<file path="config.mk">
export PLATFORM = ihp-sg13g2
export DESIGN_NAME = tree_inorder_reader_flat
export DESIGN_NICKNAME = d
export VERILOG_FILES = /design/src/rtl/tree_pkg.sv /design/src/rtl/tree_inorder_reader_if.sv /design/src/rtl/tree_idx_stack.sv /design/src/rtl/tree_inorder_reader.sv /design/src/flat_wrapper.sv
export SDC_FILE = /design/constraint.sdc
export NUM_CORES = 1
export LEC_CHECK = 0
export BUFFER_PORTS_ARGS = -buffer_cell sg13g2_buf_4
export CAP_MARGIN = 10
export CORE_UTILIZATION = 55
export DETAILED_ROUTE_END_ITERATION = 10
export PLACE_DENSITY = 0.86
export SETUP_SLACK_MARGIN = 0.3
export SLEW_MARGIN = 0
export SYNTH_ARGS = -nofsm -noshare
export SYNTH_HDL_FRONTEND = slang
export SYNTH_SLANG_ARGS = --single-unit
</file>
<file path="constraint.sdc">
create_clock -name clk -period 1.79 [get_ports clk]
set_input_delay 0.358 -clock clk [delete_from_list [all_inputs] [get_ports clk]]
set_output_delay 0.358 -clock clk [all_outputs]
set_load 0.01 [all_outputs]
</file>
<file path="src/rtl/tree_pkg.sv">
// Shared definitions for the 7-node BST store (reader and insert/find blocks).
package tree_pkg;

    localparam int unsigned KEY_W = 4;
    localparam int unsigned IDX_W = 3;
    localparam int unsigned NODES = 7;
    localparam int unsigned CNT_W = IDX_W + 1;
    localparam int unsigned SP_W  = $clog2(NODES + 1);

    localparam logic [IDX_W-1:0] NIL = IDX_W'(NODES);

    typedef enum logic [2:0] {
        S_IDLE,
        S_DESC,
        S_LWAIT,
        S_FETCH,
        S_KWAIT,
        S_EMIT,
        S_FIN
    } state_t;

    typedef struct packed {
        logic [KEY_W-1:0] key;
        logic [IDX_W-1:0] left;
        logic [IDX_W-1:0] right;
    } node_t;

    // Any slot index at or beyond NODES means "no child".
    function automatic logic is_nil(input logic [IDX_W-1:0] idx);
        return 32'(idx) >= NODES;
    endfunction

endpackage

</file>
<file path="src/rtl/tree_inorder_reader_if.sv">
// Node RAM read port plus the sorted-key output stream of the in-order reader.
interface tree_inorder_reader_if;
    import tree_pkg::*;

    logic             mem_rd_en;
    logic [IDX_W-1:0] mem_addr;
    logic [KEY_W-1:0] mem_key;
    logic [IDX_W-1:0] mem_left;
    logic [IDX_W-1:0] mem_right;
    logic             out_valid;
    logic             out_ready;
    logic [KEY_W-1:0] out_key;
    logic             out_last;

    modport master (
        output mem_rd_en, mem_addr, out_valid, out_key, out_last,
        input  mem_key, mem_left, mem_right, out_ready
    );

    modport slave (
        input  mem_rd_en, mem_addr, out_valid, out_key, out_last,
        output mem_key, mem_left, mem_right, out_ready
    );

endinterface

</file>
<file path="src/rtl/tree_idx_stack.sv">
// LIFO of node indices used in place of recursion by the in-order walk.
module tree_idx_stack
    import tree_pkg::*;
(
    input  logic             clk,
    input  logic             rst,
    input  logic             clr,
    input  logic             push,
    input  logic             pop,
    input  logic [IDX_W-1:0] din,
    output logic             full,
    output logic             empty,
    output logic [IDX_W-1:0] top_c
);

    logic [IDX_W-1:0] mem [NODES];
    logic [SP_W-1:0]  sp;
    logic [SP_W-1:0]  sp_n;
    logic             do_push;

    assign do_push = push && !full && !clr;

    always_comb begin
        sp_n = sp;
        if (clr)
            sp_n = '0;
        else if (do_push)
            sp_n = sp + SP_W'(1);
        else if (pop && !empty)
            sp_n = sp - SP_W'(1);
    end

    always_ff @(posedge clk or posedge rst) begin
        if (rst) begin
            sp    <= '0;
            full  <= 1'b0;
            empty <= 1'b1;
        end else begin
            sp    <= sp_n;
            full  <= (sp_n == SP_W'(NODES));
            empty <= (sp_n == '0);
        end
    end

    always_ff @(posedge clk) begin
        if (do_push)
            mem[sp] <= din;
    end

    // Reading an empty stack returns slot 0; the walker never pops when empty.
    assign top_c = empty ? mem[0] : mem[sp - SP_W'(1)];

endmodule

</file>
<file path="src/rtl/tree_inorder_reader.sv">
// In-order walk of the BST node RAM, streaming keys sorted over valid/ready.
// Optional TREE_RD_DESC_EN adds a desc input that mirrors the walk for descending order.
module tree_inorder_reader
    import tree_pkg::*;
(
    input  logic                  clk,
    input  logic                  rst,
    input  logic                  start,
    input  logic [IDX_W-1:0]      root_idx,
    input  logic [IDX_W-1:0]      node_count,
`ifdef TREE_RD_DESC_EN
    input  logic                  desc,
`endif
    tree_inorder_reader_if.master bus,
    output logic                  busy,
    output logic                  done,
    output logic                  err
);

    state_t           state, state_n;
    logic [IDX_W-1:0] cur, cur_n, rnext, rnext_n, addr, addr_n;
    logic [CNT_W-1:0] emitted, emitted_n, emitted_inc, count_ext;
    logic [KEY_W-1:0] out_key, out_key_n;
    logic             out_valid, out_valid_n, out_last, out_last_n;
    logic             rd_en, rd_en_n, err_n, done_n, busy_n;
    logic             push, pop, clr, stk_full, stk_empty;
    logic [IDX_W-1:0] stk_top_c, child_l, child_r;
    node_t            rd_node;

    assign rd_node     = '{key: bus.mem_key, left: bus.mem_left, right: bus.mem_right};
    assign emitted_inc = emitted + CNT_W'(1);
    assign count_ext   = CNT_W'(node_count);

`ifdef TREE_RD_DESC_EN
    logic desc_q, desc_n;
    assign child_l = desc_q ? rd_node.right : rd_node.left;
    assign child_r = desc_q ? rd_node.left  : rd_node.right;
`else
    assign child_l = rd_node.left;
    assign child_r = rd_node.right;
`endif

    tree_idx_stack u_stack (
        .clk   (clk),
        .rst   (rst),
        .clr   (clr),
        .push  (push),
        .pop   (pop),
        .din   (cur),
        .full  (stk_full),
        .empty (stk_empty),
        .top_c (stk_top_c)
    );

    always_comb begin
        state_n     = state;
        cur_n       = cur;
        rnext_n     = rnext;
        emitted_n   = emitted;
        out_key_n   = out_key;
        out_valid_n = out_valid;
        out_last_n  = out_last;
        err_n       = err;
        push        = 1'b0;
        pop         = 1'b0;
        clr         = 1'b0;
`ifdef TREE_RD_DESC_EN
        desc_n      = desc_q;
`endif
        case (state)
            S_IDLE: begin
                if (start) begin
                    cur_n     = root_idx;
                    clr       = 1'b1;
                    emitted_n = '0;
                    err_n     = 1'b0;
`ifdef TREE_RD_DESC_EN
                    desc_n    = desc;
`endif
                    state_n   = (node_count == '0 || is_nil(root_idx)) ? S_FIN : S_DESC;
                end
            end
            S_DESC: begin
                if (!is_nil(cur))
                    state_n = S_LWAIT;
                else if (stk_empty)
                    state_n = S_FIN;
                else begin
                    pop     = 1'b1;
                    cur_n   = stk_top_c;
                    state_n = S_FETCH;
                end
            end
            S_LWAIT: begin
                if (stk_full) begin
                    err_n   = 1'b1;
                    state_n = S_FIN;
                end else begin
                    push    = 1'b1;
                    cur_n   = child_l;
                    state_n = S_DESC;
                end
            end
            S_FETCH: state_n = S_KWAIT;
            S_KWAIT: begin
                out_key_n   = rd_node.key;
                rnext_n     = child_r;
                out_valid_n = 1'b1;
                out_last_n  = (emitted_inc == count_ext);
                state_n     = S_EMIT;
            end
            S_EMIT: begin
                if (bus.out_ready) begin
                    out_valid_n = 1'b0;
                    out_last_n  = 1'b0;
                    emitted_n   = emitted_inc;
                    cur_n       = rnext;
                    // Cycle guard: more keys than nodes means the links loop.
                    if (emitted_inc > count_ext) begin
                        err_n   = 1'b1;
                        state_n = S_FIN;
                    end else
                        state_n = S_DESC;
                end
            end
            S_FIN:   state_n = S_IDLE;
            default: state_n = S_IDLE;
        endcase

        // RAM strobe and status are registered one cycle ahead of the state they belong to.
        rd_en_n = (state_n == S_DESC && !is_nil(cur_n)) || (state_n == S_FETCH);
        addr_n  = cur_n;
        busy_n  = (state_n != S_IDLE);
        done_n  = (state == S_FIN);
    end

    always_ff @(posedge clk or posedge rst) begin
        if (rst) begin
            state     <= S_IDLE;
            cur       <= NIL;
            rnext     <= NIL;
            emitted   <= '0;
            out_key   <= '0;
            out_valid <= 1'b0;
            out_last  <= 1'b0;
            err       <= 1'b0;
            done      <= 1'b0;
            busy      <= 1'b0;
            rd_en     <= 1'b0;
            addr      <= '0;
`ifdef TREE_RD_DESC_EN
            desc_q    <= 1'b0;
`endif
        end else begin
            state     <= state_n;
            cur       <= cur_n;
            rnext     <= rnext_n;
            emitted   <= emitted_n;
            out_key   <= out_key_n;
            out_valid <= out_valid_n;
            out_last  <= out_last_n;
            err       <= err_n;
            done      <= done_n;
            busy      <= busy_n;
            rd_en     <= rd_en_n;
            addr      <= rd_en_n ? addr_n : '0;
`ifdef TREE_RD_DESC_EN
            desc_q    <= desc_n;
`endif
        end
    end

    assign bus.mem_rd_en = rd_en;
    assign bus.mem_addr  = addr;
    assign bus.out_valid = out_valid;
    assign bus.out_key   = out_key;
    assign bus.out_last  = out_last;

endmodule

</file>
<file path="src/flat_wrapper.sv">
// flat-port wrapper written by rule: the top's interface ports become plain ports
module tree_inorder_reader_flat import tree_pkg::*;
  (clk, rst, start, root_idx, node_count, busy, done, err, bus_mem_rd_en, bus_mem_addr, bus_out_valid, bus_out_key, bus_out_last, bus_mem_key, bus_mem_left, bus_mem_right, bus_out_ready);
  tree_inorder_reader_if bus_i ();
  input  logic clk;
  input  logic rst;
  input  logic start;
  input  logic [IDX_W-1:0] root_idx;
  input  logic [IDX_W-1:0] node_count;
  output logic busy;
  output logic done;
  output logic err;
  output wire logic [$bits(bus_i.mem_rd_en)-1:0] bus_mem_rd_en;
  output wire logic [$bits(bus_i.mem_addr)-1:0] bus_mem_addr;
  output wire logic [$bits(bus_i.out_valid)-1:0] bus_out_valid;
  output wire logic [$bits(bus_i.out_key)-1:0] bus_out_key;
  output wire logic [$bits(bus_i.out_last)-1:0] bus_out_last;
  input wire logic [$bits(bus_i.mem_key)-1:0] bus_mem_key;
  input wire logic [$bits(bus_i.mem_left)-1:0] bus_mem_left;
  input wire logic [$bits(bus_i.mem_right)-1:0] bus_mem_right;
  input wire logic [$bits(bus_i.out_ready)-1:0] bus_out_ready;
  assign bus_mem_rd_en = bus_i.mem_rd_en;
  assign bus_mem_addr = bus_i.mem_addr;
  assign bus_out_valid = bus_i.out_valid;
  assign bus_out_key = bus_i.out_key;
  assign bus_out_last = bus_i.out_last;
  assign bus_i.mem_key = bus_mem_key;
  assign bus_i.mem_left = bus_mem_left;
  assign bus_i.mem_right = bus_mem_right;
  assign bus_i.out_ready = bus_out_ready;
  tree_inorder_reader u_core (.clk(clk), .rst(rst), .start(start), .root_idx(root_idx), .node_count(node_count), .bus(bus_i), .busy(busy), .done(done), .err(err));
endmodule
</file>
### Word level (Yosys, flattened, before mapping)

Memory sizes are Yosys's and may differ from the RTL's.
Cells that the tools add are included.

| word-level totals | value |
|---|---|
| output and inout bits | 13 |
| memories kept | 1 |
| input port bits | 20 |
| bits in registers | 31 |
| word-level logic and storage cells | 95 |
| bits in writable memories | 21 |

| operators by class | value |
|---|---|
| multiplexer cells | 38 |
| eq/ne operators | 14 |
| add/sub/neg operators | 3 |
| reductions and logical operators | 20 |
| magnitude comparators | 4 |

Memory list:

| name | words | width | read ports | clocked after memory_dff | wr ports | line | text |
|---|---|---|---|---|---|---|---|
| u_core.u_stack.mem | 7 | 3 | 1 | 0 | 1 | tree_idx_stack.sv:16 | `logic [IDX_W-1:0] mem [NODES];` |

Operators with widths:

| operator | number |
|---|---|
| 2-to-1 mux 3 bit | 16 |
| one-hot mux 3 bit (6 select lines) | 1 |
| 2-to-1 mux 1 bit | 14 |
| == test 3 bit (second input constant) | 4 |
| one-hot mux 3 bit (4 select lines) | 1 |
| == test 3 x 2 -> 1 bit (second input constant) | 3 |
| >= comparator 3 bit (second input constant) | 3 |
| logical NOT 3 bit | 3 |
| 2-to-1 mux 4 bit | 2 |
| one-hot mux 4 bit (2 select lines) | 1 |
| == test 3 x 1 -> 1 bit (second input constant) | 2 |
| inequality test 2 bit (second input constant) | 3 |
| nonzero test 3 bit | 2 |
| AND reduction 5 bit | 1 |
| adder 4 x 1 -> 4 bit (second input constant) | 1 |
| == test 4 x 3 -> 1 bit | 1 |
| > comparator 4 x 3 -> 1 bit | 1 |
| logical AND 1 bit | 4 |
| logical NOT 1 bit | 4 |
| one-hot mux 1 bit (2 select lines) | 2 |
| nonzero test 2 bit | 2 |
| adder 3 x 1 -> 3 bit (second input constant) | 1 |
| one-hot mux 1 bit (3 select lines) | 1 |
| AND reduction 3 bit | 1 |
| other kinds (4) | 5 |

### Longest topological paths before layout

Gate-level depths: netlist (run 1).
An unclocked memory read counts as a cell.

| logic depth | value |
|---|---|
| depth in word-level cells | 10 |
| mapped depth | 8 |
| gate-level depth less buffers | 7 |

### Hierarchy

From an unflattened synthesis (run 1), not the netlist that was laid out.

| second synthesis, totals | value |
|---|---|
| cells, all modules | 312 |
| area total of the unflattened synthesis | 5451.7 um2 |

By module, submodules not included:

| module | cells an instance | times used | area each (um2) |
|---|---|---|---|
| tree_inorder_reader | 184 | 1 | 2841.0 |
| tree_idx_stack | 128 | 1 | 2610.7 |

### Worst setup path before layout (run 1)

Ideal clock, no wire load.

| path | value |
|---|---|
| path type | input -> register |
| start point | input port node_count[2] |
| end point | register u_core.addr[0] (netlist: u_core.bus.mem_addr[0]) |
| arrival | 1.167 ns |
| setup time | 0.121 ns |
| path buffers | 0 |
| slack | 0.503 ns |
| required time | 1.669 ns |
| stages on the path | 7 |
| cells stage by stage | nor2b_1 nor2_1 a221oi_1 o21ai_1 or2_1 or2_1 a21oi_2 |

| on the way | value |
|---|---|
| longest elaborated chain between the ends | 9 |
| elaborated cells between the ends (all ways) | 13 |
| those cells by class | order compare (1); eq/ne (2); mux (6); reduce/logical (4) |

Ends and longest elaborated chain:

| element | line | text |
|---|---|---|
| start: declaration | flat_wrapper.sv:9 | `input logic [IDX_W-1:0] node_count;` |
| branches (longest 4 deep; another with > comparator 4 x 3 -> 1 bit) | -- |  |
| one-hot mux 3 bit (6 select lines) (*) | tree_inorder_reader.sv:70 | `case (state)` |
| == test 3 x 1 -> 1 bit | tree_inorder_reader.sv:131 | `rd_en_n = (state_n == S_DESC && !is_nil(cur_n)) \|\| (state_n == S_FETCH);` |
| logical AND 1 bit | tree_inorder_reader.sv:131 |  |
| logical OR 1 bit (*) | tree_inorder_reader.sv:131 |  |
| 2-to-1 mux 3 bit (*) | tree_inorder_reader.sv:166 | `addr <= rd_en_n ? addr_n : '0;` |
| end signal: assignment | tree_inorder_reader.sv:166 |  |
| end: declaration | tree_inorder_reader.sv:21 | `logic [IDX_W-1:0] cur, cur_n, rnext, rnext_n, addr, addr_n;` |

Every way passes the cells marked *.
A chain may end at the register's enable or synchronous reset.

### Final worst setup path (run 1)

| path | value |
|---|---|
| start point | register u_core.state[1] |
| end point | register u_core.addr[1] (netlist: u_core.bus.mem_addr[1]) |

| on the way | value |
|---|---|
| longest elaborated chain between the ends | 7 |
| elaborated cells between the ends (all ways) | 17 |
| those cells by class | order compare (1); eq/ne (7); mux (5); reduce/logical (4) |

Ends and longest elaborated chain:

| element | line | text |
|---|---|---|
| start: declaration | tree_inorder_reader.sv:20 | `state_t state, state_n;` |
| start signal: assignment | tree_inorder_reader.sv:155 | `state <= state_n;` |
| == test 3 bit, or another cell as far along | tree_inorder_reader.sv:70 |  |
| one-hot mux 3 bit (4 select lines) | tree_inorder_reader.sv:70 |  |
| >= comparator 3 bit | tree_pkg.sv:30 | `return 32'(idx) >= NODES;` |
| logical NOT 1 bit | tree_inorder_reader.sv:131 |  |
| logical AND 1 bit | tree_inorder_reader.sv:131 |  |
| logical OR 1 bit | tree_inorder_reader.sv:131 |  |
| 2-to-1 mux 3 bit (*) | tree_inorder_reader.sv:166 |  |

Every way passes the cells marked *; elsewhere a longest branch is shown, timed or not.

==> key figures, run 1 <==
Detailed routing
  – Drt initial violations: 220
  – # DRC: 0
  – Final wirelength: ~9000 um
  – DR WL Metal4: 328 um
  – Metal2 Wirelength: about 4600 um
  – Detailed-route via count: 2418
  – 1st-pass router iterations: 4
  – Post-DRT Antenna Nets: 0
  – Via density: between 6 and 7
  – Uppermost layer routed: Metal4
  – WL Metal3: 4088 um
  – DR WL/cell: 23.40 um

Yosys
  – Most frequent cell after synthesis: dfrbpq_1
  – #FFs+latches synth: 52
  – Syn avg cell area: roughly 16 um^2
  – Synth Instances: roughly 310
  – Share of the synthesized area in the top cell type: between 50% and 60%
  – Yosys warning count: 1
  – Synth area leaders: dfrbpq_1 50%, o21ai_1 7.5%, nand2_1 4.6%
  – Synth unique cells: 35
  – Area of the mapped netlist: roughly 0.0051 mm^2
  – Area leader, netlist: dfrbpq_1
  – Commonest cells post-synth: 52 x dfrbpq_1, 42 x o21ai_1, 32 x nand2_1
  – Sequential fraction of the synthesis area: 50.13%
  – Predominant post-synthesis flop cell: dfrbpq_1

Final layout
  – Fillers: roughly 450
  – Share of layout cells above drive strength 1: ~16%
  – Syn-to-layout area delta: 15.57%
  – Area occupied by multi-input gates: roughly 0.0022 mm^2
  – Number of antenna diodes: 0
  – Sequential cell area: roughly 0.0025 mm^2
  – Final #Nets: around 400

Floorplanning
  – Starting density of the core: 56.30%
  – Ports: 33
  – N_taps: 0
  – Die Ht: ~130 um
  – Row Count: 25
  – Die area: ~0.017 mm^2
  – CORE AREA: 0.009027 mm^2
  – Chip width: about 130 um

CTS
  – CTS tree: done
  – Root buf cell: buf_4
  – Clk sinks: 52
  – Clock buffer depth: 2
  – Worst-Skew Late Latency: 0.23 ns
  – Clock slew at reported path FFs: 0.05 ns
  – Num CTS Buffers: 9
  – H-tree Lvls: 3

STA
  – Max-slew headroom: 83.83%
  – Setup_tns: 0 ns
  – Max Clock Skew: 0.006085 ns
  – Unrepaired setup endpoints after global routing: true
  – Finish-stage setup viols: 0
  – Part of the cycle the worst path needs: 76.60%
  – Fmax: between 0.7 and 0.8 GHz
  – Max-fanout violation count: 0
  – Slew @ Worst Pin: a little over 0.4 ns
  – Fin. Hold Viols: 0
  – Max-slew violations: 0
  – Hold slack: about 0.26 ns
  – Tmin final: roughly 1.4 ns

Worst hold path
  – Worst hold path type: input port to flip-flop
  – Hold path depth: 2

Global route
  – GR Util All Layers: under 10%
  – First-pass GRT wire length: 14490 um
  – Pin count of the biggest net entering global routing: 9
  – Vias in the first global route: 2400
  – Grt total ovfl: 0
  – Initial antenna violation count: 0

Placed design
  – Detailed placement HPWL: 7089 um
  – Placer Congestion: around 0.52
  – IO Port Bufs: 32

Outcome
  – Status: completed

Power
  – LEAKAGE: roughly 230 nW
  – Sw Pwr: approximately 1.2 mW
  – Cell Int Power: ~2.9 mW
  – Comb power frac: 32.2%
  – Pwr Density: between 700 and 800 mW/mm^2
  – Proportion of power drawn by the clock network: about a tenth
  – Sw Share: 28.84%
  – Max VDD drop: 0.01146 V
  – Sequential share of power: a little under three fifths

Worst setup path
  – Worst-path fanout max: 7
  – CP endpoint kind: flip-flop
  – Crit path arrival time: approximately 1.5 ns
  – Worst Setup Start Kind: flip-flop
  – Reg2Reg Depth: 8
  – Kind of critical path: flip-flop to flip-flop
  – Critical path required time: ~1.9 ns

Job
  – Max-cap violations: 0
==> sequential cells by signal, indices dropped and copies added, names as in the netlist, 3 cells and up <==
register             cells
u_core.emitted           4
u_core.rnext             3
u_core.state             3
u_core.u_stack.sp        3
u_core.u_stack.mem      21
u_core.bus.out_key       4
u_core.bus.mem_addr      3
u_core.cur               3
==> timing repair <==
action                     CTS  global route
setup buffers                0             4
setup endpoints to repair    0            12
hold buffers                 0             0
resized for setup            0             2
==> final timing paths <==
path                                               startpoint                                 end  slack (ns)
setup / recovery                    u_core.state[1]$_DFF_PP0_    u_core.bus.mem_addr[1]$_DFF_PP0_        0.42
hold / removal                               bus_mem_right[0]         u_core.rnext[0]$_DFFE_PP1P_        0.26
setup reg to reg                    u_core.state[1]$_DFF_PP0_    u_core.bus.mem_addr[1]$_DFF_PP0_        0.42
hold reg to reg            u_core.u_stack.mem[5][2]$_DFFE_PP_  u_core.u_stack.mem[5][2]$_DFFE_PP_        0.29
max in group asynchronous                                 rst           u_core.state[1]$_DFF_PP0_        0.88
min in group asynchronous                                 rst              u_core.err$_DFFE_PP0P_        0.45
==> per-stage QoR <==
stage,util (%),power (mW),instances,setup WS [ns],area (um^2)
floorplan,-,3.308,329,0.5025,5227
global placement,62.69,3.650,368,0.2926,5659
detailed placement,62.69,3.707,368,0.2169,5659
CTS,64.38,4.140,381,0.4003,5812
global route,65.07,4.384,385,0.2992,5873
finish,65.07,4.142,385,0.4189,5873
==> power groups by stage <==
stage	logic (mW)	registers, mW	clock network, mW
2_1_floorplan	0.984	2.32	0
3_3_place_gp	1.26	2.39	0
3_5_place_dp	1.31	2.40	0
4_1_cts	1.31	2.38	0.450
5_1_grt	1.48	2.42	0.485
6_report	1.33	2.37	0.433
==> worst max-delay path: stages, from the launching register on <==
cell,delay (ns)
dfrbpq_1,0.25
buf_2,0.15
nor2b_1,0.07
and2_1,0.14
a221oi_1,0.24
o21ai_1,0.15
a21oi_2,0.11
nor3_1,0.06
nor3_1,0.08
==> final cells by class <==
cell class / instances / area share (%)
tie cells: 21 / 2.595
repair buffers: 61 / 12.05
clock buffers: 9 / 2.224
flip-flops and latches: 52 / 43.40
clock inverters: 4 / 0.3707
inverters: 15 / 1.390
multi-input cells: 223 / 37.97
==> cell usage in the layout (no fill, tap or decap), types with 7 or more instances in the layout <==
cell	Yosys	routed
nor3_1	9	9
nor2_1	18	18
nand3_1	17	17
inv_1	15	19
mux2_1	9	9
nand2_1	32	32
dfrbpq_1	52	51
a21oi_1	22	22
buf_1	7	23
nor2b_1	9	9
tiehi	1	21
o21ai_1	42	42
a22oi_1	10	10
a221oi_1	7	7
buf_4	4	45
==> metal layers <==
metal	global-route usage, %	vias to the layer above
Metal4	0	0
Metal3	11.67	65
Metal2	18.93	1095
Metal5	0	-
Metal1	-	1258
==> cells by family after synthesis <==
group / share of synthesized area (%)
flip-flops: 50.13
other: 0.1428
AND/OR/NAND/NOR: 20.57
AO/OA/AOI/OAI: 18.20
XOR/XNOR: 1.143
buffers and inverters: 5.855
multiplexers: 3.963
Power figures use the tool's default switching activity.
==> run 2, diff against run 1 <==
==> constraint.sdc (replaced) <==
create_clock -name clk -period 1.4 [get_ports clk]
set_input_delay 0.28 -clock clk [delete_from_list [all_inputs] [get_ports clk]]
set_output_delay 0.28 -clock clk [all_outputs]
set_load 0.01 [all_outputs]
==> run 2 against run 1 <==
Flip-flop and latch count unchanged. Register-to-register slack got worse by 0.30 ns. Critical endpoint is now u_core.bus.mem_addr[0]$_DFF_PP0_. Critical path depth shrank 1. Setup slack got worse by 0.30 ns. Power rose by 40%. Hold slack worse by 0.069 ns. Non-clock buffer count increased by 41. Die area unchanged. Wire length rose by 22%. Final cell count up 11%. Combinational power rose by 65%.
==> key figures, run 2 (synthesis results as in run 1) <==
Floorplanning
  – Die area: 0.01719 mm^2 (unchanged)
  – Starting density of the core: 56.30% (unchanged)
  – CORE AREA: 0.009027 mm^2 (unchanged)
  – Chip width: 131.1 um (unchanged)
  – Row Count: 25 (unchanged)
  – N_taps: 0 (unchanged)
  – Die Ht: 131.1 um (unchanged)
  – Ports: 33 (unchanged)

Worst setup path
  – Instance count on the critical path: 7 (-1)
  – Worst path max stage delay: 0.23 ns (-0.02 ns)
  – Worst reg2reg startpoint: u_core.emitted[0]$_DFFE_PP0P_
  – Crit-path cells: nand3_1 > and2_1 > a221oi_1 > o21ai_1 > or2_1 > or2_1 > a21oi_2
  – Flop2flop setup slack: 0.12 ns (-0.30 ns)
  – Worst setup endpoint: u_core.bus.mem_addr[0]$_DFF_PP0_
  – Worst-path fanout max: 5 (-2)
  – Reg2Reg Depth: 7 (-1)
  – Crit. Startpoint: u_core.emitted[0]$_DFFE_PP0P_
  – CP endpoint kind: flip-flop
  – Worst Setup Start Kind: flip-flop
  – Kind of critical path: flip-flop to flip-flop
  – Critical path required time: 1.51 ns (-0.38 ns)
  – CP max-delay cell: dfrbpq_2
  – CP most frequent cell: or2_1
  – Cell family with most CP delay: simple AND/OR/NAND/NOR gates
  – Critical path buffer and inverter count: 0 (-1)
  – Crit path arrival time: 1.40 ns (-0.08 ns)
  – Worst reg2reg endpoint: u_core.bus.mem_addr[0]$_DFF_PP0_

STA
  – Max-slew violations: 0 (unchanged)
  – Finish-stage setup viols: 0 (unchanged)
  – Part of the cycle the worst path needs: 91.68% (+15 points)
  – Max Clock Skew: 0.007706 ns (+0.001621 ns)
  – Tmin final: 1.283 ns (-0.08764 ns)
  – Unrepaired setup endpoints after global routing: true
  – Max-fanout violation count: 0 (unchanged)
  – Fin. Hold Viols: 0 (unchanged)
  – Max-slew headroom: 90.80% (+7.0 points)
  – Fmax: 0.7791 GHz (+6.8%)
  – Slew @ Worst Pin: 0.2308 ns (-0.1748 ns)
  – Final worst slack: 0.1165 ns (-0.3024 ns)
  – Setup_tns: 0 ns (unchanged)

Detailed routing
  – Via density: 6.655 (+6.0%)
  – DR WL/cell: 25.80 um (+10%)
  – Final wirelength: 10990 um (+22%)
  – Drt initial violations: 355 (+61%)
  – Detailed-route via count: 2835 (+17%)
  – Post-DRT Antenna Nets: 0 (unchanged)
  – 1st-pass router iterations: 4 (unchanged)
  – # DRC: 0 (unchanged)

Placed design
  – Cells after DPL: 376 (+2.2%)
  – Detailed placement HPWL: 7474 um (+5.4%)
  – Worst slack, placed: 0.04018 ns (-0.1767 ns)
  – Placer Congestion: 0.5128 (-2.3%)
  – IO Port Bufs: 32 (unchanged)

Global route
  – Vias in the first global route: 2629 (+9.5%)
  – First-pass GRT wire length: 16620 um (+15%)
  – Initial antenna violation count: 0 (unchanged)
  – GR Util All Layers: 8.409% (+1.0 points)
  – Grt total ovfl: 0 (unchanged)
  – Pin count of the biggest net entering global routing: 9 (unchanged)

CTS
  – Num CTS Buffers: 9 (unchanged)
  – Worst-Skew Late Latency: 0.23 ns (about the same)
  – CTS tree: done
  – Hold buffers post-CTS: 0 (unchanged)
  – Clock buffer depth: 2 (unchanged)
  – Clk sinks: 52 (unchanged)
  – H-tree Lvls: 3 (unchanged)
  – Clock slew at reported path FFs: 0.05 ns (about the same)
  – Root buf cell: buf_4

Final layout
  – Top reg by flops: u_core.u_stack.mem
  – Final Non-Filler Cells: 426 (+11%)
  – Syn-to-layout area delta: 25.81%
  – Commonest non-fill, non-tap cells in the layout: 48 x buf_4, 47 x buf_1, 46 x dfrbpq_1, 42 x o21ai_1, 27 x nand2_1
  – Share of layout cells above drive strength 1: 23.71% (+8.1 points)
  – Most common cell after layout, fill and taps aside: buf_4
  – Final #Nets: 444 (+10%)
  – Regs by FF count: u_core.u_stack.mem: 21 flops, u_core.bus.out_key: 4 flops, u_core.emitted: 4 flops
  – Fillers: 387 (-15%)
  – Largest register FFs: 21 (unchanged)
  – Number of antenna diodes: 0 (unchanged)

Worst hold path
  – Worst hold path type: input port to flip-flop

Power
  – LEAKAGE: 213.7 nW (-6.9%)
  – Max VDD drop: 0.01240 V (+8.2%)
  – Pwr Density: 908.2 mW/mm^2 (+29%)

Job
  – Max-cap violations: 0 (unchanged)

Outcome
  – Status: completed
run 2: changes by cell type in the layout (fill, tap and decap cells not counted), sizes merged:
cell | before | now
buf | 70 | 111
run 2: how the worst min path moves through the flow:
stage	slack [ns]	cells past startpoint	end	from
2_1_floorplan	0.26	2	u_core.u_stack.mem[5][0]$_DFFE_PP_	u_core.u_stack.mem[5][0]$_DFFE_PP_
3_3_place_gp	0.27	2	u_core.u_stack.mem[1][0]$_DFFE_PP_	u_core.u_stack.mem[1][0]$_DFFE_PP_
3_5_place_dp	0.28	2	u_core.u_stack.mem[0][0]$_DFFE_PP_	u_core.u_stack.mem[0][0]$_DFFE_PP_
4_1_cts	0.18	2	u_core.rnext[2]$_DFFE_PP1P_	bus_mem_right[2]
5_1_grt	0.17	2	u_core.rnext[2]$_DFFE_PP1P_	bus_mem_right[2]
6_report	0.19	2	u_core.rnext[0]$_DFFE_PP1P_	bus_mem_right[0]
run 2: layout make-up:
cell class	instances	area, um^2	area share [%]
clock buffer	9	130.6	2.043
inverter	15	81.65	1.277
sequential	52	2558	40.01
multi-input combinational	223	2310	36.12
clock inverter	4	21.77	0.3405
timing repair buffer	102	1139	17.82
tie	21	152.4	2.384
run 2: report_power, final:
group / switching (mW) / internal (mW) / total (mW)
sequential: 0.255 / 2.78 / 3.04
clock: 0.323 / 0.246 / 0.569
combinational: 1.19 / 1.01 / 2.20
total: 1.77 / 4.04 / 5.81
run 2: routing by layer:
metal	track usage, %	routed length (um)	vias up
Metal1	-	-	1341
Metal2	23.04	5469	1298
Metal3	12.07	4460	191
Metal4	0	1022	5
Metal5	0	39	-
run 2: repair_timing:
item	in CTS	in global routing
pin swaps	17	10
hold endpoints to repair	0	0
setup endpoints to repair	45	45
gates resized for setup	26	17
cloned	0	0
setup buffers	26	11
run 2: worst reg2reg max path: stages, from the launching register on:
cell      delay (ns)
dfrbpq_2        0.23
nand3_1         0.13
and2_1          0.12
a221oi_1        0.16
o21ai_1         0.15
or2_1           0.17
or2_1           0.14
a21oi_2         0.07
run 2: through the flow:
step                      power, mW  util, %  cell area, um^2  hold WS, ns
after floorplan               4.256        -             5267       0.2622
after global placement        4.721    63.56             5737       0.2731
after detailed placement      4.785    63.56             5737       0.2817
after CTS                     5.547    68.94             6223       0.1843
after global routing          6.087    70.83             6394       0.1653
final                         5.807    70.83             6394       0.1926
==> run 3, diff against run 2 <==
--- a/config.mk
+++ b/config.mk
@@ -5,11 +5,13 @@
 export SDC_FILE = /design/constraint.sdc
 export NUM_CORES = 1
 export LEC_CHECK = 0
+export ABC_AREA = 1
 export BUFFER_PORTS_ARGS = -buffer_cell sg13g2_buf_4
 export CAP_MARGIN = 10
 export CORE_UTILIZATION = 55
+export CTS_CLUSTER_SIZE = 6
 export DETAILED_ROUTE_END_ITERATION = 10
-export PLACE_DENSITY = 0.86
+export PLACE_DENSITY = 0.87
 export SETUP_SLACK_MARGIN = 0.3
 export SLEW_MARGIN = 0
 export SYNTH_ARGS = -nofsm -noshare
==> run 3 against run 2 <==
The flow now finishes with violations (negative setup slack). Wire length down 2.0%. Flip-flop and latch count unchanged. Critical path type unchanged. Synthesized area down 4.0%.
==> key figures, run 3 <==
Outcome
  – Status: complete, but fails checks
  – Failing checks: negative setup slack

Worst hold path
  – Min-delay src: bus_mem_right[0]
  – Hold path depth: 2 (unchanged)
  – Worst Hold End: u_core.rnext[0]$_DFFE_PP1P_
  – Worst hold path type: input port to flip-flop

Floorplanning
  – Chip width: 129.2 um (-1.5%)
  – CORE AREA: 0.008491 mm^2 (-5.9%)
  – Row Count: 24 (-4.0%)
  – Die Ht: 129.2 um (-1.5%)
  – N_taps: 0 (unchanged)
  – Die area: 0.01669 mm^2 (-2.9%)
  – Ports: 33 (unchanged)
  – Starting density of the core: 57.46% (+1.2 points)

Yosys
  – Synth area leaders: dfrbpq_1 52%, nand2_1 12%, o21ai_1 5.2%
  – Area of the mapped netlist: 0.004879 mm^2 (-4.0%)
  – Most frequent cell after synthesis: nand2_1
  – Commonest cells post-synth: 82 x nand2_1, 52 x dfrbpq_1, 32 x inv_1
  – Sequential fraction of the synthesis area: 52.21% (+2.1 points)
  – Synth Instances: 325 (+5.2%)
  – Area leader, netlist: dfrbpq_1
  – Yosys warning count: 1 (unchanged)
  – Share of the synthesized area in the top cell type: 52.21% (+2.1 points)
  – Syn avg cell area: 15.01 um^2 (-8.7%)
  – #FFs+latches synth: 52 (unchanged)
  – Synth unique cells: 28 (-20%)
  – Predominant post-synthesis flop cell: dfrbpq_1

Worst setup path
  – Kind of critical path: flip-flop to flip-flop
  – Crit path arrival time: 1.52 ns (+0.12 ns)
  – CP max-delay cell: dfrbpq_2
  – Worst-path fanout max: 6 (+1)
  – CP endpoint kind: flip-flop
  – Critical path buffer and inverter count: 1 (+1)
  – Flop2flop setup slack: -0.004 ns (-0.12 ns)
  – Cell family with most CP delay: simple AND/OR/NAND/NOR gates
  – Worst path max stage delay: 0.22 ns (about the same)
  – Reg2Reg Depth: 13 (+6)
  – Critical path required time: 1.51 ns (about the same)
  – Crit-path cells: nor2_2 > buf_1 > xnor2_1 > nand3_1 > nand3_1 > nand2_1 > nand2_1 > nand2_2 > nand2_2 > nor2_2 > nor2b_2 > nand2_2 > a21oi_1
  – Worst reg2reg startpoint: u_core.u_stack.sp[0]$_DFF_PP0_
  – Worst Setup Start Kind: flip-flop
  – Worst reg2reg endpoint: u_core.bus.mem_addr[1]$_DFF_PP0_
  – CP most frequent cell: nand2_2

CTS
  – CTS tree: done
  – Clk sinks: 52 (unchanged)
  – H-tree Lvls: 3 (unchanged)
  – Num CTS Buffers: 9 (unchanged)
  – Clock buffer depth: 2 (unchanged)
  – Root buf cell: buf_4
  – Worst-Skew Late Latency: 0.24 ns (about the same)
  – Hold buffers post-CTS: 0 (unchanged)
  – Clock slew at reported path FFs: 0.05 ns (about the same)

Placed design
  – Placer Congestion: 0.5030 (-1.9%)
  – Detailed placement HPWL: 6689 um (-11%)
  – IO Port Bufs: 32 (unchanged)
  – Worst slack, placed: 0.03479 ns (-0.005394 ns)

STA
  – Max-fanout violation count: 0 (unchanged)
  – Max-slew headroom: 91.16% (+0.37 points)
  – Max Clock Skew: 0.008836 ns (+0.001130 ns)
  – Fmax: 0.7123 GHz (-8.6%)
  – Max-slew violations: 0 (unchanged)
  – Fin. Hold Viols: 0 (unchanged)
  – Unrepaired setup endpoints after global routing: true
  – Finish-stage setup viols: 3 (+3)
  – Tmin final: 1.404 ns (+0.1204 ns)
  – Slew @ Worst Pin: 0.2215 ns (-0.009232 ns)
  – Part of the cycle the worst path needs: 100.3% (+8.6 points)
  – Final worst slack: -0.003843 ns (-0.1204 ns)

Global route
  – GR Util All Layers: 8.010% (-0.40 points)
  – Vias in the first global route: 2341 (-11%)
  – Metal2 Resource Use GR: 22.55% (-0.49 points)
  – Pin count of the biggest net entering global routing: 9 (unchanged)
  – Metal4 usage: 0.1436% (+0.14 points)
  – Metal3 GRT Util: 10.81% (-1.3 points)
  – Gr busiest metal: Metal2
  – First-pass GRT wire length: 14720 um (-11%)
  – Initial antenna violation count: 0 (unchanged)
  – Grt total ovfl: 0 (unchanged)

Detailed routing
  – Post-DRT Antenna Nets: 0 (unchanged)
  – Via density: 5.884 (-12%)
  – Final wirelength: 10770 um (-2.0%)
  – 1st-pass router iterations: 5 (+1)
  – # DRC: 0 (unchanged)
  – Detailed-route via count: 2695 (-4.9%)
  – Drt initial violations: 289 (-19%)
  – DR WL/cell: 23.52 um (-8.8%)

Final layout
  – Regs by FF count: u_core.u_stack.mem: 21 flops, u_core.bus.out_key: 4 flops, u_core.emitted: 4 flops
  – Syn-to-layout area delta: 32.02%
  – Final core occ: 75.85% (+5.0 points)
  – Final #Nets: 476 (+7.2%)
  – Top reg by flops: u_core.u_stack.mem
  – Most common cell after layout, fill and taps aside: buf_1
  – Number of antenna diodes: 0 (unchanged)
  – Commonest non-fill, non-tap cells in the layout: 61 x buf_1, 56 x nand2_1, 45 x dfrbpq_1, 43 x buf_4, 34 x nand2_2
  – Largest register FFs: 21 (unchanged)
  – Share of layout cells above drive strength 1: 30.79% (+7.1 points)

Job
  – Max-cap violations: 0 (unchanged)

Power
  – LEAKAGE: 177.3 nW (-17%)
  – Max VDD drop: 0.01590 V (+28%)
  – Pwr Density: 964.2 mW/mm^2 (+6.2%)
[run 3: layout make-up]
class | instances | area [um^2]
timing repair buffer | 104 | 1090
sequential | 52 | 2560
inverter | 38 | 243.1
fill | 341 | 2050
clock inverter | 4 | 21.77
multi-input combinational | 230 | 2243
tie | 21 | 152.4
clock buffer | 9 | 130.6
[run 3: worst max path at each step]
stage | start | to | depth (start not counted) | slack [ns]
finish | u_core.u_stack.sp[0]$_DFF_PP0_ | u_core.bus.mem_addr[1]$_DFF_PP0_ | 13 | -0.004
global route | u_core.u_stack.sp[0]$_DFF_PP0_ | u_core.bus.mem_addr[0]$_DFF_PP0_ | 15 | -0.12
CTS | u_core.emitted[0]$_DFFE_PP0P_ | u_core.bus.mem_addr[2]$_DFF_PP0_ | 11 | 0.11
detailed placement | u_core.state[1]$_DFF_PP0_ | u_core.bus.mem_addr[0]$_DFF_PP0_ | 14 | 0.03
global placement | node_count[1] | u_core.bus.mem_addr[1]$_DFF_PP0_ | 10 | 0.12
floorplan | u_core.u_stack.sp[0]$_DFF_PP0_ | u_core.bus.mem_addr[2]$_DFF_PP0_ | 13 | 0.24
[run 3: kinds of logic (layout without fill, tap and decap cells)]
family / after synthesis / in the layout / synth area share [%]
buf+inv: 42 / 155 / 5.950
simple gates: 171 / 171 / 28.93
xor+xnor: 7 / 7 / 2.083
mux: 4 / 4 / 1.488
other cells: 1 / 21 / 0.1488
compound gates: 48 / 48 / 9.183
flops: 52 / 52 / 52.21
[run 3: worst reg2reg max path, delay by kind of cell (launching register included)]
family	cells	stage delay, ns
AND/OR/NAND/NOR	10	0.74
flip-flops	1	0.22
XOR/XNOR	1	0.14
buffers and inverters	1	0.11
AO/OA/AOI/OAI	1	0.08
[run 3: through the flow]
step / std cells / area [um^2] / TNS, ns / hold slack, ns / power (mW)
2_1_floorplan: 345 / 5040 / 0 / 0.2657 / 4.411
3_3_place_gp: 388 / 5545 / 0 / 0.2791 / 4.894
3_5_place_dp: 388 / 5545 / 0 / 0.2838 / 4.957
4_1_cts: 432 / 6049 / 0 / 0.1794 / 5.726
5_1_grt: 458 / 6441 / -0.5568 / 0.1675 / 6.517
6_report: 458 / 6441 / -0.007883 / 0.1886 / 6.211
[run 3: routing by layer]
layer   vias up  share of wire [%]  wire length, um
Metal3      190                 35             3766
Metal2     1168                 55             5945
Metal1     1337                  -                -
Metal5        -                  0                0
Metal4        0                9.9             1062
[run 3: power breakdown]
group          internal [mW]  total [mW]  switching (mW)
clock                  0.245       0.558           0.312
sequential              2.86        3.13           0.266
combinational           1.09        2.52            1.44
[run 3: repair_timing]
item	CTS	global route
setup endpoints to repair	37	43
gates cloned	0	0
setup buffers	31	26
resized for setup	28	47
pin swaps	14	33
endpoints found under the hold margin	0	0
